**config.mk**
```make
export PLATFORM = ihp-sg13g2
export DESIGN_NAME = cal_start_ctrl
export DESIGN_NICKNAME = d
export VERILOG_FILES = /design/src/rtl/cal_pkg.sv /design/src/rtl/cal_start_wdog.sv /design/src/rtl/cal_start_ctrl.sv
export SDC_FILE = /design/constraint.sdc
export NUM_CORES = 1
export LEC_CHECK = 0
export BUFFER_PORTS_ARGS = -buffer_cell sg13g2_buf_2
export CAP_MARGIN = 10
export CORE_MARGIN = 25
export CORE_UTILIZATION = 55
export CTS_CLUSTER_SIZE = 5
export DETAILED_ROUTE_END_ITERATION = 16
export PLACE_DENSITY_LB_ADDON = 0.05
export SLEW_MARGIN = 20
export SYNTH_ARGS = -nofsm -noshare
export SYNTH_HDL_FRONTEND = slang
export SYNTH_SLANG_ARGS = --single-unit
```
**constraint.sdc**
```tcl
create_clock -name clk -period 1.8 [get_ports clk]
set_input_delay 0.27 -clock clk [delete_from_list [all_inputs] [get_ports clk]]
set_output_delay 0.27 -clock clk [all_outputs]
set_load 0.03 [all_outputs]
```
**src/rtl/cal_pkg.sv**
```systemverilog
// rtl/cal_pkg.sv - shared types and constants for the cal_start sequencer
//
// Contents:
//   cal_state_t          sequencer state encoding (IDLE, RUN, DONE)
//   CAL_ITER_W_DEF       default pass-count width
//   CAL_TIMEOUT_CYC_DEF  default ack-wait limit in cycles
//   CAL_STS_*            bit positions inside the future cal_status register
package cal_pkg;

    typedef enum logic [1:0] {
        IDLE = 2'd0,
        RUN  = 2'd1,
        DONE = 2'd2
    } cal_state_t;

    localparam int CAL_ITER_W_DEF      = 8;
    localparam int CAL_TIMEOUT_CYC_DEF = 1024;

    localparam int CAL_STS_BUSY  = 0;
    localparam int CAL_STS_ABORT = 1;
    localparam int CAL_STS_OVR   = 2;
    localparam int CAL_STS_TMO   = 3;

endpackage

```
**src/rtl/cal_start_wdog.sv**
```systemverilog
// rtl/cal_start_wdog.sv - ack-wait watchdog for the cal_start sequencer
//
// Built only when CAL_START_TIMEOUT_EN is defined.
// Ports:
//   clk, rst_n  core clock, asynchronous active-low reset
//   run         sequencer is in RUN
//   ack         datapath acknowledged a pass this cycle
//   expire      RUN has gone TIMEOUT_CYC cycles without an ack (this cycle included)
module cal_start_wdog #(
    parameter int TIMEOUT_CYC = 1024
) (
    input  logic clk,
    input  logic rst_n,
    input  logic run,
    input  logic ack,
    output logic expire
);

    localparam int CNT_W = $clog2(TIMEOUT_CYC);
    localparam logic [CNT_W-1:0] LIMIT = CNT_W'(TIMEOUT_CYC - 1);

    logic [CNT_W-1:0] wait_cnt;

    // Held at zero outside RUN, so it is already clear on the first RUN cycle.
    always_ff @(posedge clk or negedge rst_n) begin
        if (!rst_n) begin
            wait_cnt <= '0;
        end else if (!run || ack) begin
            wait_cnt <= '0;
        end else begin
            wait_cnt <= wait_cnt + 1'b1;
        end
    end

    assign expire = run && !ack && (wait_cnt == LIMIT);

endmodule

```
**src/rtl/cal_start_ctrl.sv**
```systemverilog
// rtl/cal_start_ctrl.sv - sequencer behind the cal_start register field
//
// A write of 1 to start_en launches iter_num passes of the calculation
// datapath over cal_req/cal_ack, then self-clears the start field.
// Optional macro CAL_START_TIMEOUT_EN adds an ack-wait timeout (cal_start_wdog).
// Ports:
//   clk, rst_n            core clock, asynchronous active-low reset
//   start_en, start_wr    start field value and its write strobe
//   iter_num              pass count, sampled at launch
//   cal_req, cal_ack      pass handshake; cal_first / cal_last qualify cal_req
//   pass_cnt              passes acknowledged in the current or last run
//   busy, done_pulse      run status
//   abort_flag, ovr_flag, tmo_flag   sticky status of the last run
//   start_clr_en, start_clr          start field hardware-update path
module cal_start_ctrl
    import cal_pkg::*;
#(
    parameter int ITER_W      = CAL_ITER_W_DEF,
    parameter int TIMEOUT_CYC = CAL_TIMEOUT_CYC_DEF
) (
    input  logic              clk,
    input  logic              rst_n,
    input  logic              start_en,
    input  logic              start_wr,
    input  logic [ITER_W-1:0] iter_num,
    output logic              cal_req,
    input  logic              cal_ack,
    output logic              cal_first,
    output logic              cal_last,
    output logic [ITER_W-1:0] pass_cnt,
    output logic              busy,
    output logic              done_pulse,
    output logic              abort_flag,
    output logic              ovr_flag,
    output logic              tmo_flag,
    output logic              start_clr_en,
    output logic              start_clr
);

    localparam logic [ITER_W-1:0] ONE = ITER_W'(1);

    cal_state_t        state, state_next;
    logic [ITER_W-1:0] iter_lat;
    logic              launch_ev, abort_ev, ack_hit, last_pass, tmo_hit;
    logic              do_launch, set_abort, set_ovr, set_tmo;

    assign launch_ev = start_wr && start_en;
    assign abort_ev  = start_wr && !start_en;
    assign ack_hit   = (state == RUN) && cal_ack;
    assign last_pass = (pass_cnt == iter_lat - ONE);
    assign start_clr = 1'b0;

    always_comb begin
        state_next   = state;
        do_launch    = 1'b0;
        set_abort    = 1'b0;
        set_ovr      = 1'b0;
        set_tmo      = 1'b0;
        cal_req      = 1'b0;
        cal_first    = 1'b0;
        cal_last     = 1'b0;
        busy         = 1'b0;
        done_pulse   = 1'b0;
        start_clr_en = 1'b0;
        case (state)
            IDLE: begin
                if (launch_ev) begin
                    do_launch  = 1'b1;
                    state_next = (iter_num == '0) ? DONE : RUN;
                end
            end
            RUN: begin
                cal_req   = 1'b1;
                busy      = 1'b1;
                cal_first = (pass_cnt == '0);
                cal_last  = last_pass;
                set_ovr   = launch_ev;
                // A final ack wins over a coincident abort or timeout.
                if (ack_hit && last_pass) begin
                    state_next = DONE;
                end else if (abort_ev || tmo_hit) begin
                    state_next = DONE;
                    set_abort  = abort_ev;
                    set_tmo    = tmo_hit;
                end
            end
            DONE: begin
                busy         = 1'b1;
                done_pulse   = 1'b1;
                start_clr_en = 1'b1;
                set_ovr      = start_wr;
                state_next   = IDLE;
            end
            default: state_next = IDLE;
        endcase
    end

    always_ff @(posedge clk or negedge rst_n) begin
        if (!rst_n) begin
            state      <= IDLE;
            iter_lat   <= '0;
            pass_cnt   <= '0;
            abort_flag <= 1'b0;
            ovr_flag   <= 1'b0;
        end else begin
            state <= state_next;
            if (do_launch) begin
                iter_lat   <= iter_num;
                pass_cnt   <= '0;
                abort_flag <= 1'b0;
                ovr_flag   <= 1'b0;
            end else begin
                if (ack_hit)   pass_cnt   <= pass_cnt + ONE;
                if (set_abort) abort_flag <= 1'b1;
                if (set_ovr)   ovr_flag   <= 1'b1;
            end
        end
    end

`ifdef CAL_START_TIMEOUT_EN
    logic tmo_q;

    cal_start_wdog #(
        .TIMEOUT_CYC(TIMEOUT_CYC)
    ) u_wdog (
        .clk   (clk),
        .rst_n (rst_n),
        .run   (state == RUN),
        .ack   (cal_ack),
        .expire(tmo_hit)
    );

    always_ff @(posedge clk or negedge rst_n) begin
        if (!rst_n) begin
            tmo_q <= 1'b0;
        end else if (do_launch) begin
            tmo_q <= 1'b0;
        end else if (set_tmo) begin
            tmo_q <= 1'b1;
        end
    end

    assign tmo_flag = tmo_q;
`else
    logic unused_tmo;

    assign tmo_hit    = 1'b0;
    assign tmo_flag   = 1'b0;
    assign unused_tmo = set_tmo ^ (TIMEOUT_CYC > 1);
`endif

endmodule

```
* Word level (Yosys, flattened, before mapping)
Index checks and enable logic that the tools add are counted.
Word-level totals: bits in writable memories 0, memory bits (read-only) 0, bits in registers 20, bits in latches 0, output and inout port bits 18, logic and storage cells 47, memories 0, bits of input ports 13
Operators by class: divide/modulo/power cells 0, $mul 0, reductions and logical operators 13, shifts and indexed selects 0, $add $sub $neg 2, multiplexer cells 22, $lt $le $gt $ge 0, equality and inequality tests 5, bitwise operators 0
Operators with widths (number):
- 8-bit logical NOT | 2
- 8-bit 2-to-1 mux | 2
- 1-bit 2-to-1 mux | 14
- 8-bit by 1-bit adder with 8-bit output, second input constant | 1
- 8-bit equality test | 1
- 2-bit 2-to-1 mux | 4
- 8-bit by 1-bit subtractor with 8-bit output, second input constant | 1
- 2-bit nonzero test | 3
- 1-bit logical AND | 4
- 2-bit case mux with 2 select lines | 1
- 3-bit by 2-bit inequality test with 1-bit output, second input constant | 1
- 2-bit by 1-bit equality test with 1-bit output, second input constant | 1
- 2-bit equality test, second input constant | 1
- 2-bit logical NOT | 1
- 2-bit inequality test, second input constant | 1
- 1-bit case mux with 2 select lines | 1
- 2-bit AND reduction | 1
- 2-bit OR reduction | 1
- 1-bit logical NOT | 1

* Depth between registers and ports, before layout
Gate-level depths: netlist of the first run.
depth in word-level cells 7, depth in mapped cells 6

* Least setup slack after synthesis of the first run
No wires, ideal clock.
path kind register to register, start register pass_cnt[3], end register state[1], buffers on the path 0, path slack 0.410 ns, data required time 1.681 ns, arrival 1.272 ns, period minus slack after synthesis 1.390 ns, cell stages (with the launch flop) 6, cells stage by stage dfrbpq_1 -> xnor2_1 -> mux2_1 -> mux2_1 -> nor4_2 -> a21o_1
On the way: longest elaborated chain between the ends 4, elaborated cells on any way between the ends 6, classes of those cells eq/ne (2); mux (2); reduce/logical (2)
Ends and longest elaborated chain:
- start: declaration | RTL line cal_start_ctrl.sv:30 | output logic [ITER_W-1:0] pass_cnt,
- start signal: assignment | RTL line cal_start_ctrl.sv:113 | if (ack_hit) pass_cnt <= pass_cnt + ONE;
- 8-bit equality test * | RTL line cal_start_ctrl.sv:50 | assign last_pass = (pass_cnt == iter_lat - ONE);
- 1-bit logical AND * | RTL line cal_start_ctrl.sv:79 | if (ack_hit && last_pass) begin
- 2-bit 2-to-1 mux / 3-bit by 2-bit inequality test with 1-bit output (equally long branches)
- 2-bit case mux with 2 select lines / 2-bit AND reduction (equally long branches)
- end signal: assignment | RTL line cal_start_ctrl.sv:106 | state <= state_next;
- end: declaration | RTL line cal_start_ctrl.sv:42 | cal_state_t state, state_next;
Every way passes the cells marked *; elsewhere a longest branch is shown, timed or not. A chain may end at the register's enable or synchronous reset.

* Worst setup path after layout of the first run
start register iter_lat[1], end output port cal_last
On the way: longest elaborated chain between the ends 3
Ends and longest elaborated chain:
- start: declaration | RTL line cal_start_ctrl.sv:43 | logic [ITER_W-1:0] iter_lat;
- start signal: assignment | RTL line cal_start_ctrl.sv:108 | iter_lat <= iter_num;
- 8-bit by 1-bit subtractor with 8-bit output | RTL line cal_start_ctrl.sv:50
- 8-bit equality test | RTL line cal_start_ctrl.sv:50
- 1-bit 2-to-1 mux | RTL line cal_start_ctrl.sv:65 | case (state)
- end: declaration | RTL line cal_start_ctrl.sv:29 | output logic cal_last,
No other way between the ends.

==> results of run 1 <==
[logic make-up after synthesis]
family | Yosys count | share of synthesized area
AOI/OAI and AO/OA | 12 | 0.0574
muxes | 11 | 0.0911
and+or+nand+nor | 62 | 0.283
DFF | 20 | 0.443
other | 1 | 0.00328
buffers and inverters | 10 | 0.0369
xor gates and xnor gates | 13 | 0.0853
[routing by layer]
layer / global-route usage / share of wire / up-vias
Metal1: - / - / 531
Metal2: 0.125 / 0.56 / 461
Metal3: 0.0762 / 0.43 / 8
Metal4: 0 / 0.0079 / 2
Metal5: 0 / 0 / -
[sequential cells by signal, summed over array words and instances, names as in the netlist]
register	count
state	2
ovr_flag	1
pass_cnt	8
iter_lat	8
abort_flag	1
[cell type report]
class | count | area, sq um
clock buffers | 5 | 45.4
fillers | 203 | 1300
inverters | 4 | 21.8
multi-input cells | 98 | 1140
flip-flops and latches | 20 | 980
tie cells | 2 | 14.5
repair buffers | 34 | 298
[stage by stage]
stage               cells  utilization  area (sq um)
finish                163        0.658          2500
global route          163        0.658          2500
CTS                   163        0.658          2500
detailed placement    158        0.646          2460
global placement      158        0.646          2460
floorplan             130            -          2220
[power breakdown]
| part | total (mW) | switching, mW | internal (mW) |
|---|---|---|---|
| clock network | 0.147 | 0.0915 | 0.0553 |
| registers | 0.877 | 0.112 | 0.766 |
| logic | 0.472 | 0.242 | 0.231 |
[layout by cell type, fill, tap and decap left out, types with 2 or more instances in the layout]
master	synthesis	final
nor2b_1	5	5
o21ai_1	5	5
nand2b_1	4	4
a221oi_1	2	2
nor2_1	14	14
nand3_1	4	4
nand2_1	6	6
nor4_2	4	4
xnor2_1	7	7
xor2_1	6	6
mux2_1	10	10
nor4_1	6	6
a21oi_1	2	2
nand3b_1	2	2
dfrbpq_1	20	20
buf_1	3	6
and2_1	4	4
a22oi_1	2	2
tielo	1	2
inv_1	4	4
nor3_1	3	3
buf_2	1	33
or2_1	3	3
[critical path, cell delays in order, from the launching register on]
cell	delay [ps]
dfrbpq_1	240
or4_1	280
nor4_2	170
nor3_1	100
nor4_2	190
buf_2	170
[final timing paths]
check / from / to / slack [ps] / cells past startpoint
max: iter_lat[1] / cal_last / 200 / 5
min: iter_num[2] / iter_lat[2] / 280 / 2
max reg2reg: state[0] / pass_cnt[7] / 550 / 6
min reg2reg: iter_lat[7] / iter_lat[7] / 340 / 1
max in group asynchronous: rst_n / abort_flag / 1190 / 2
min in group asynchronous: rst_n / iter_lat[2] / 290 / 1
==> results.tsv, run 1 <==
metric	value	unit
initial antenna violation count	0	
GRT Total Usage	0.0490	
Post-synth top flop	dfrbpq_1	
max-slew violation count	0	
max-cap viol count	0	
TritonCTS Buffers	5	
# DRC	0	
actual slew at the worst max-slew pin	248	ps
Syn. warnings	1	
Setup crit start kind	flop	
starting density of the core	0.582	
htree depth	2	
CTS tree	done	
setup TNS	0	ps
Max Clock Skew	6.35	ps
full die area	0.0129	sq mm
fmax	624	MHz
Final min period	1600	ps
Reg clk slew, reported paths	60	ps
first-pass GRT wire length	6690	um
Post-Route WL	4320	um
RSZ-0062 raised after global routing	false	
router iterations before antenna repair	4	
chip height	113	um
CTS root buffer	buf_2	
Remaining Overflow, GRT	0	
CP Capture Type	output port	
final critical-path share of the clock period	0.891	
Final Hold Violating Endpoints	0	
Post-DRT Antenna Nets	0	
Setup WS post-layout	197	ps
Clk Latency, worst-skew pair	190	ps
Hold Slack	276	ps
Worst EP required	1530	ps
Metal4 WL	34	um
ranking of synthesized cells by area	dfrbpq_1, mux2_1, nor2_1	
most numerous cell in the Yosys netlist	dfrbpq_1	
Syn Inst Count	129	
flops & latches, synth	20	
Mapped Area	0.00221	sq mm
Post-synth top cells	dfrbpq_1, nor2_1, mux2_1, xnor2_1	
status	finished, final reports clean	
boundary pin count	31	
clk buf depth	2	
Post-Place Worst Slack	415	ps
cell accounting for the most synthesized area	dfrbpq_1	
# Post-CTS Setup Buffers	0	
critical path class	flop to output port	
syn avg cell area	17.1	sq um
DRT iter0 DRCs	48	
vias	1002	
Sink Count	20	
pins over their fanout limit	0	
CTS Hold Bufs	0	
Post-DP HPWL	3570	um
type of the most critical hold path	input port to flop	
P&R area growth vs syn	13.1	%
vias in the first global route	1021	
sequential area share after synthesis	0.443	
Worst slew margin	0.901	
Lkg Pwr	91.1	nW
endpoints failing setup	0	
final net count	178	
Std-Cell Rows	16	
core area	0.00380	sq mm
top-area cell type share of the netlist area	0.443	
Arr. time, crit path	1330	ps
# resized after CTS	0	
average wire per standard cell	26.5	um
power consumption	1.50	mW
Synth cell types	33	
Metal3 WL	1870	um
wl on Metal2	2410	um
Tapcell Cnt	0	
port bufs	28	
fraction of layout cells with a size suffix above 1	0.245	
Max Fanout on Critical Path	6	
largest net degree at the start of global routing	9	
RePlAce Congestion	0.509	
PwrDens	598	mW/mm^2
ANT cells	0	
die width	113	um
Max VDD drop	10.6	mV
via/cell ratio	6.15	
(Power assumes the default switching activity.)
==> inputs of run 2 (changes only) <==
--- a/config.mk
+++ b/config.mk
@@ -9,6 +9,7 @@
 export CAP_MARGIN = 10
 export CORE_MARGIN = 25
 export CORE_UTILIZATION = 55
+export CTS_BUF_LIST = sg13g2_buf_4 sg13g2_buf_8
 export CTS_CLUSTER_SIZE = 5
 export DETAILED_ROUTE_END_ITERATION = 16
 export PLACE_DENSITY_LB_ADDON = 0.05
==> results.tsv, run 2 (synthesis results as in run 1) <==
metric	value	unit	change
Max Fanout on Critical Path	6		unchanged
# DRC	0		unchanged
max-slew violation count	0		unchanged
average wire per standard cell	26.8	um	was 26.5 um
ANT cells	0		unchanged
Metal2 Use GR	0.129		was 0.125
Worst slew margin	0.901		about the same
GRT Max-Usage Layer	Metal2		unchanged
Post-DRT Antenna Nets	0		unchanged
vias in the first global route	1022		was 1021
Post-Route WL	4370	um	was 4320 um
full die area	0.0129	sq mm	unchanged
Final min period	1600	ps	about the same
power consumption	1.55	mW	was 1.50 mW
RSZ-0062 raised after global routing	false		unchanged
final net count	178		unchanged
max-cap viol count	0		unchanged
worst hold path startpoint	iter_num[2]		unchanged
Setup crit start kind	flop		unchanged
pins over their fanout limit	0		unchanged
CTS tree	done		unchanged
Slowest cell on crit path	or4_1		unchanged
largest net degree at the start of global routing	9		unchanged
GRT Metal3 Usage	0.0762		unchanged
area of the multi-input gates	0.00114	sq mm	unchanged
TritonCTS Buffers	5		unchanged
RR Startpoint	state[0]		unchanged
final critical-path share of the clock period	0.888		was 0.891
crit-path cells	or4_1, nor4_2, nor3_1, nor4_2, buf_2		unchanged
starting density of the core	0.582		unchanged
Reg clk slew, reported paths	40	ps	was 60 ps
Worst EP required	1530	ps	about the same
CTS root buffer	buf_4		was buf_2
critical path class	flop to output port		unchanged
Post-Place Worst Slack	415	ps	unchanged
port bufs	28		unchanged
initial antenna violation count	0		unchanged
cell mode on critical path	nor4_2		unchanged
setup TNS	0	ps	unchanged
Top delay family on crit path	simple AND/OR/NAND/NOR gates		unchanged
Final Hold Violating Endpoints	0		unchanged
fmax	626	MHz	was 624 MHz
die width	113	um	unchanged
via/cell ratio	6.12		was 6.15
status	finished, final reports clean		unchanged
Arr. time, crit path	1330	ps	about the same
Layout Utilization	0.665		was 0.658
Max VDD drop	9.70	mV	was 10.6 mV
htree depth	2		unchanged
router iterations before antenna repair	4		unchanged
actual slew at the worst max-slew pin	247	ps	was 248 ps
Std-Cell Rows	16		unchanged
Setup WS post-layout	202	ps	was 197 ps
Top Registers	iter_lat x8, pass_cnt x8, state x2		unchanged
RePlAce Congestion	0.509		unchanged
peak per-stage delay on the critical path	280	ps	about the same
Sink Count	20		unchanged
GRT Total Usage	0.0498		was 0.0490
Clk Latency, worst-skew pair	190	ps	about the same
vias	997		was 1002
CP bufs+invs	1		unchanged
Max Clock Skew	3.35	ps	was 6.35 ps
Remaining Overflow, GRT	0		unchanged
PwrDens	614	mW/mm^2	was 598 mW/mm^2
Post-DP HPWL	3570	um	unchanged
first-pass GRT wire length	6770	um	was 6690 um
P&R area growth vs syn	14.4	%	was 13.1%
fraction of layout cells with a size suffix above 1	0.245		unchanged
core area	0.00380	sq mm	unchanged
CP Capture Type	output port		unchanged
chip height	113	um	unchanged
Reg area	980	sq um	unchanged
DRT iter0 DRCs	59		was 48
CTS Hold Bufs	0		unchanged
endpoints failing setup	0		unchanged
Lkg Pwr	90.3	nW	was 91.1 nW
# resized after CTS	0		unchanged
Setup crit start	iter_lat[1]		unchanged
commonest non-fill, non-tap cell in the layout	buf_2		unchanged
boundary pin count	31		unchanged
Metal4 usage in global routing	0		unchanged
Hold Slack	282	ps	was 276 ps
clk buf depth	2		unchanged
Filler cells	200		was 203
type of the most critical hold path	input port to flop		unchanged
# Post-CTS Setup Buffers	0		unchanged
Tapcell Cnt	0		unchanged
commonest cells after routing, fill and taps aside	buf_2, dfrbpq_1, nor2_1		unchanged
run 2: changes by cell type in the layout (fill, tap and decap cells not counted):
cell,delta
buf_4,+5
buf_2,-5
run 2: report_power, final:
part / switching [mW] / internal, mW / total, mW
Combinational: 0.242 / 0.231 / 0.473
Sequential: 0.112 / 0.769 / 0.881
Clock: 0.0975 / 0.102 / 0.200
run 2: stage by stage:
stage	instances	area (sq um)
2_1_floorplan	130	2220
3_3_place_gp	158	2460
3_5_place_dp	158	2460
4_1_cts	163	2530
5_1_grt	163	2530
6_report	163	2530
run 2: layer usage:
layer / vias to the layer above / routed length (um)
Metal5: - / 0
Metal4: 0 / 40
Metal3: 6 / 1890
Metal1: 532 / -
Metal2: 459 / 2440
run 2: cell type report:
cell class,count,area share
flip-flops and latches,20,0.387
multi-input cells,98,0.452
inverters,4,0.00861
tie cells,2,0.00574
repair buffers,34,0.118
clock buffers,5,0.0287
run 2: worst paths after layout:
kind	to	slack, ps	cells past startpoint
setup / recovery	cal_last	200	5
hold / removal	iter_lat[2]	280	2
setup reg to reg	pass_cnt[7]	550	6
hold reg to reg	iter_lat[7]	340	1
max in group asynchronous	abort_flag	1190	2
min in group asynchronous	iter_lat[1]	290	1
==> inputs of run 3 (changes only) <==
--- a/config.mk
+++ b/config.mk
@@ -12,6 +12,7 @@
 export CTS_BUF_LIST = sg13g2_buf_4 sg13g2_buf_8
 export CTS_CLUSTER_SIZE = 5
 export DETAILED_ROUTE_END_ITERATION = 16
+export GPL_TIMING_DRIVEN = 0
 export PLACE_DENSITY_LB_ADDON = 0.05
 export SLEW_MARGIN = 20
 export SYNTH_ARGS = -nofsm -noshare
==> results.tsv, run 3 (synthesis results as in run 1) <==
metric	value	unit	change
actual slew at the worst max-slew pin	351	ps	was 247 ps
net switching power	435	uW	was 452 uW
router iterations before antenna repair	4		unchanged
core area	0.00380	sq mm	unchanged
CTS tree	done		unchanged
htree depth	2		unchanged
crit-path cells	buf_4, buf_1, nor2b_2, nand2_1, nor4_2, buf_2		was or4_1, nor4_2, nor3_1, nor4_2, buf_2
die width	113	um	unchanged
CTS Hold Bufs	0		unchanged
Max VDD drop	4.27	mV	was 9.70 mV
Post-DRT Antenna Nets	0		unchanged
fmax	630	MHz	was 626 MHz
CP bufs+invs	3		was 1
vias	989		was 997
status	finished, final reports clean		unchanged
clock power share	0.126		was 0.129
TritonCTS Buffers	5		unchanged
endpoints failing setup	0		unchanged
port bufs	28		unchanged
# resized after CTS	0		unchanged
Reg power frac	0.562		was 0.567
RePlAce Congestion	0.509		about the same
Remaining Overflow, GRT	0		unchanged
Setup crit start	state[0]		was iter_lat[1]
initial antenna violation count	0		unchanged
GRT Total Usage	0.0464		was 0.0498
CP Capture Point	cal_last		unchanged
wl on Metal2	2240	um	was 2440 um
starting density of the core	0.582		unchanged
Setup WS post-layout	213	ps	was 202 ps
ANT cells	0		unchanged
reg2reg path depth	6		unchanged
internal power	1.11	mW	was 1.10 mW
Hold Slack	279	ps	was 282 ps
Sink Count	20		unchanged
vias in the first global route	1039		was 1022
Filler cells	196		was 200
Post-Route WL	4080	um	was 4370 um
r2r endpoint	iter_lat[5]		was pass_cnt[7]
Lkg Pwr	89.2	nW	was 90.3 nW
commonest cells after routing, fill and taps aside	buf_2, dfrbpq_1, nor2_1		unchanged
fraction of layout cells with a size suffix above 1	0.254		was 0.245
final critical-path share of the clock period	0.882		was 0.888
Max Fanout on Critical Path	8		was 6
placed insts	164		was 158
Max Clock Skew	4.86	ps	was 3.35 ps
Top Registers	iter_lat x8, pass_cnt x8, state x2		unchanged
# DRC	0		unchanged
Logic pwr share	0.312		was 0.305
boundary pin count	31		unchanged
Std-Cell Rows	16		unchanged
Hold Crit Depth	2		unchanged
Final min period	1590	ps	was 1600 ps
clk buf depth	2		unchanged
setup TNS	0	ps	unchanged
Reg2Reg Setup Slack	410	ps	was 550 ps
pins over their fanout limit	0		unchanged
Cell Count, Final, Fillers Out	169		was 163
CP Capture Type	output port		unchanged
RR Startpoint	state[0]		unchanged
commonest non-fill, non-tap cell in the layout	buf_2		unchanged
# Post-CTS Setup Buffers	0		unchanged
Arr. time, crit path	1320	ps	was 1330 ps
Final Hold Violating Endpoints	0		unchanged
Reg clk slew, reported paths	40	ps	about the same
final net count	184		was 178
Post-DP HPWL	3350	um	was 3570 um
via/cell ratio	5.85		was 6.12
chip height	113	um	unchanged
full die area	0.0129	sq mm	unchanged
P&R area growth vs syn	17.1	%	was 14.4%
Top delay family on crit path	simple AND/OR/NAND/NOR gates		unchanged
Tapcell Cnt	0		unchanged
critical path class	flop to output port		unchanged
PwrDens	597	mW/mm^2	was 614 mW/mm^2
Worst slew margin	0.860		was 0.901
WP depth	6		was 5
Slowest cell on crit path	nor2b_2		was or4_1
average wire per standard cell	24.1	um	was 26.8 um
Metal3 WL	1800	um	was 1890 um
Setup crit start kind	flop		unchanged
largest net degree at the start of global routing	9		unchanged
first-pass GRT wire length	6390	um	was 6770 um
peak per-stage delay on the critical path	220	ps	was 280 ps
type of the most critical hold path	input port to flop		unchanged
Clk Latency, worst-skew pair	190	ps	about the same
switching share of total power	0.282		was 0.291
CTS root buffer	buf_4		unchanged
Post-Place Worst Slack	325	ps	was 415 ps
Metal4 WL	42	um	was 40 um
Worst EP required	1530	ps	about the same
RSZ-0062 raised after global routing	false		unchanged
max-cap viol count	0		unchanged
DRT iter0 DRCs	72		was 59
max-slew violation count	0		unchanged
## run 3: changes by cell type in the layout (fill, tap and decap cells not counted), sizes merged
cell  change
buf       +6
## run 3: per-layer routing
| metal | part of all wire | track usage | vias to the layer above |
|---|---|---|---|
| Metal5 | 0 | 0 | - |
| Metal4 | 0.010 | 0 | 0 |
| Metal3 | 0.44 | 0.0728 | 11 |
| Metal2 | 0.55 | 0.118 | 433 |
| Metal1 | - | - | 545 |
## run 3: worst min path at each step
| stage | from | to | slack, ps |
|---|---|---|---|
| finish | iter_num[0] | iter_lat[0] | 280 |
| floorplan | iter_lat[7] | iter_lat[7] | 310 |
| global route | iter_num[0] | iter_lat[0] | 270 |
| global placement | abort_flag | abort_flag | 320 |
| detailed placement | iter_lat[7] | iter_lat[7] | 340 |
| CTS | iter_num[0] | iter_lat[0] | 280 |
## run 3: cell type report
class | instances | area [sq um] | share of cell area
Multi-Input combinational cell | 98 | 1140 | 0.441
Sequential cell | 20 | 980 | 0.378
Timing Repair Buffer | 34 | 298 | 0.115
Clock buffer | 5 | 72.6 | 0.0280
Buffer | 6 | 59.9 | 0.0231
Inverter | 4 | 21.8 | 0.00841
Tie cell | 2 | 14.5 | 0.00561
## run 3: metrics by stage
step | utilization | total power, mW | area (sq um)
6_report | 0.681 | 1.55 | 2590
4_1_cts | 0.681 | 1.56 | 2590
5_1_grt | 0.681 | 1.64 | 2590
2_1_floorplan | - | 1.22 | 2220
3_3_place_gp | 0.650 | 1.34 | 2470
3_5_place_dp | 0.662 | 1.36 | 2520
## run 3: power by group through the flow
| stage | sequential [mW] | clock, mW | combinational [mW] |
|---|---|---|---|
| final | 0.869 | 0.194 | 0.483 |
| after global routing | 0.888 | 0.222 | 0.528 |
| after CTS | 0.871 | 0.197 | 0.488 |
| after detailed placement | 0.879 | 0 | 0.485 |
| after global placement | 0.873 | 0 | 0.469 |
| after floorplan | 0.896 | 0 | 0.320 |
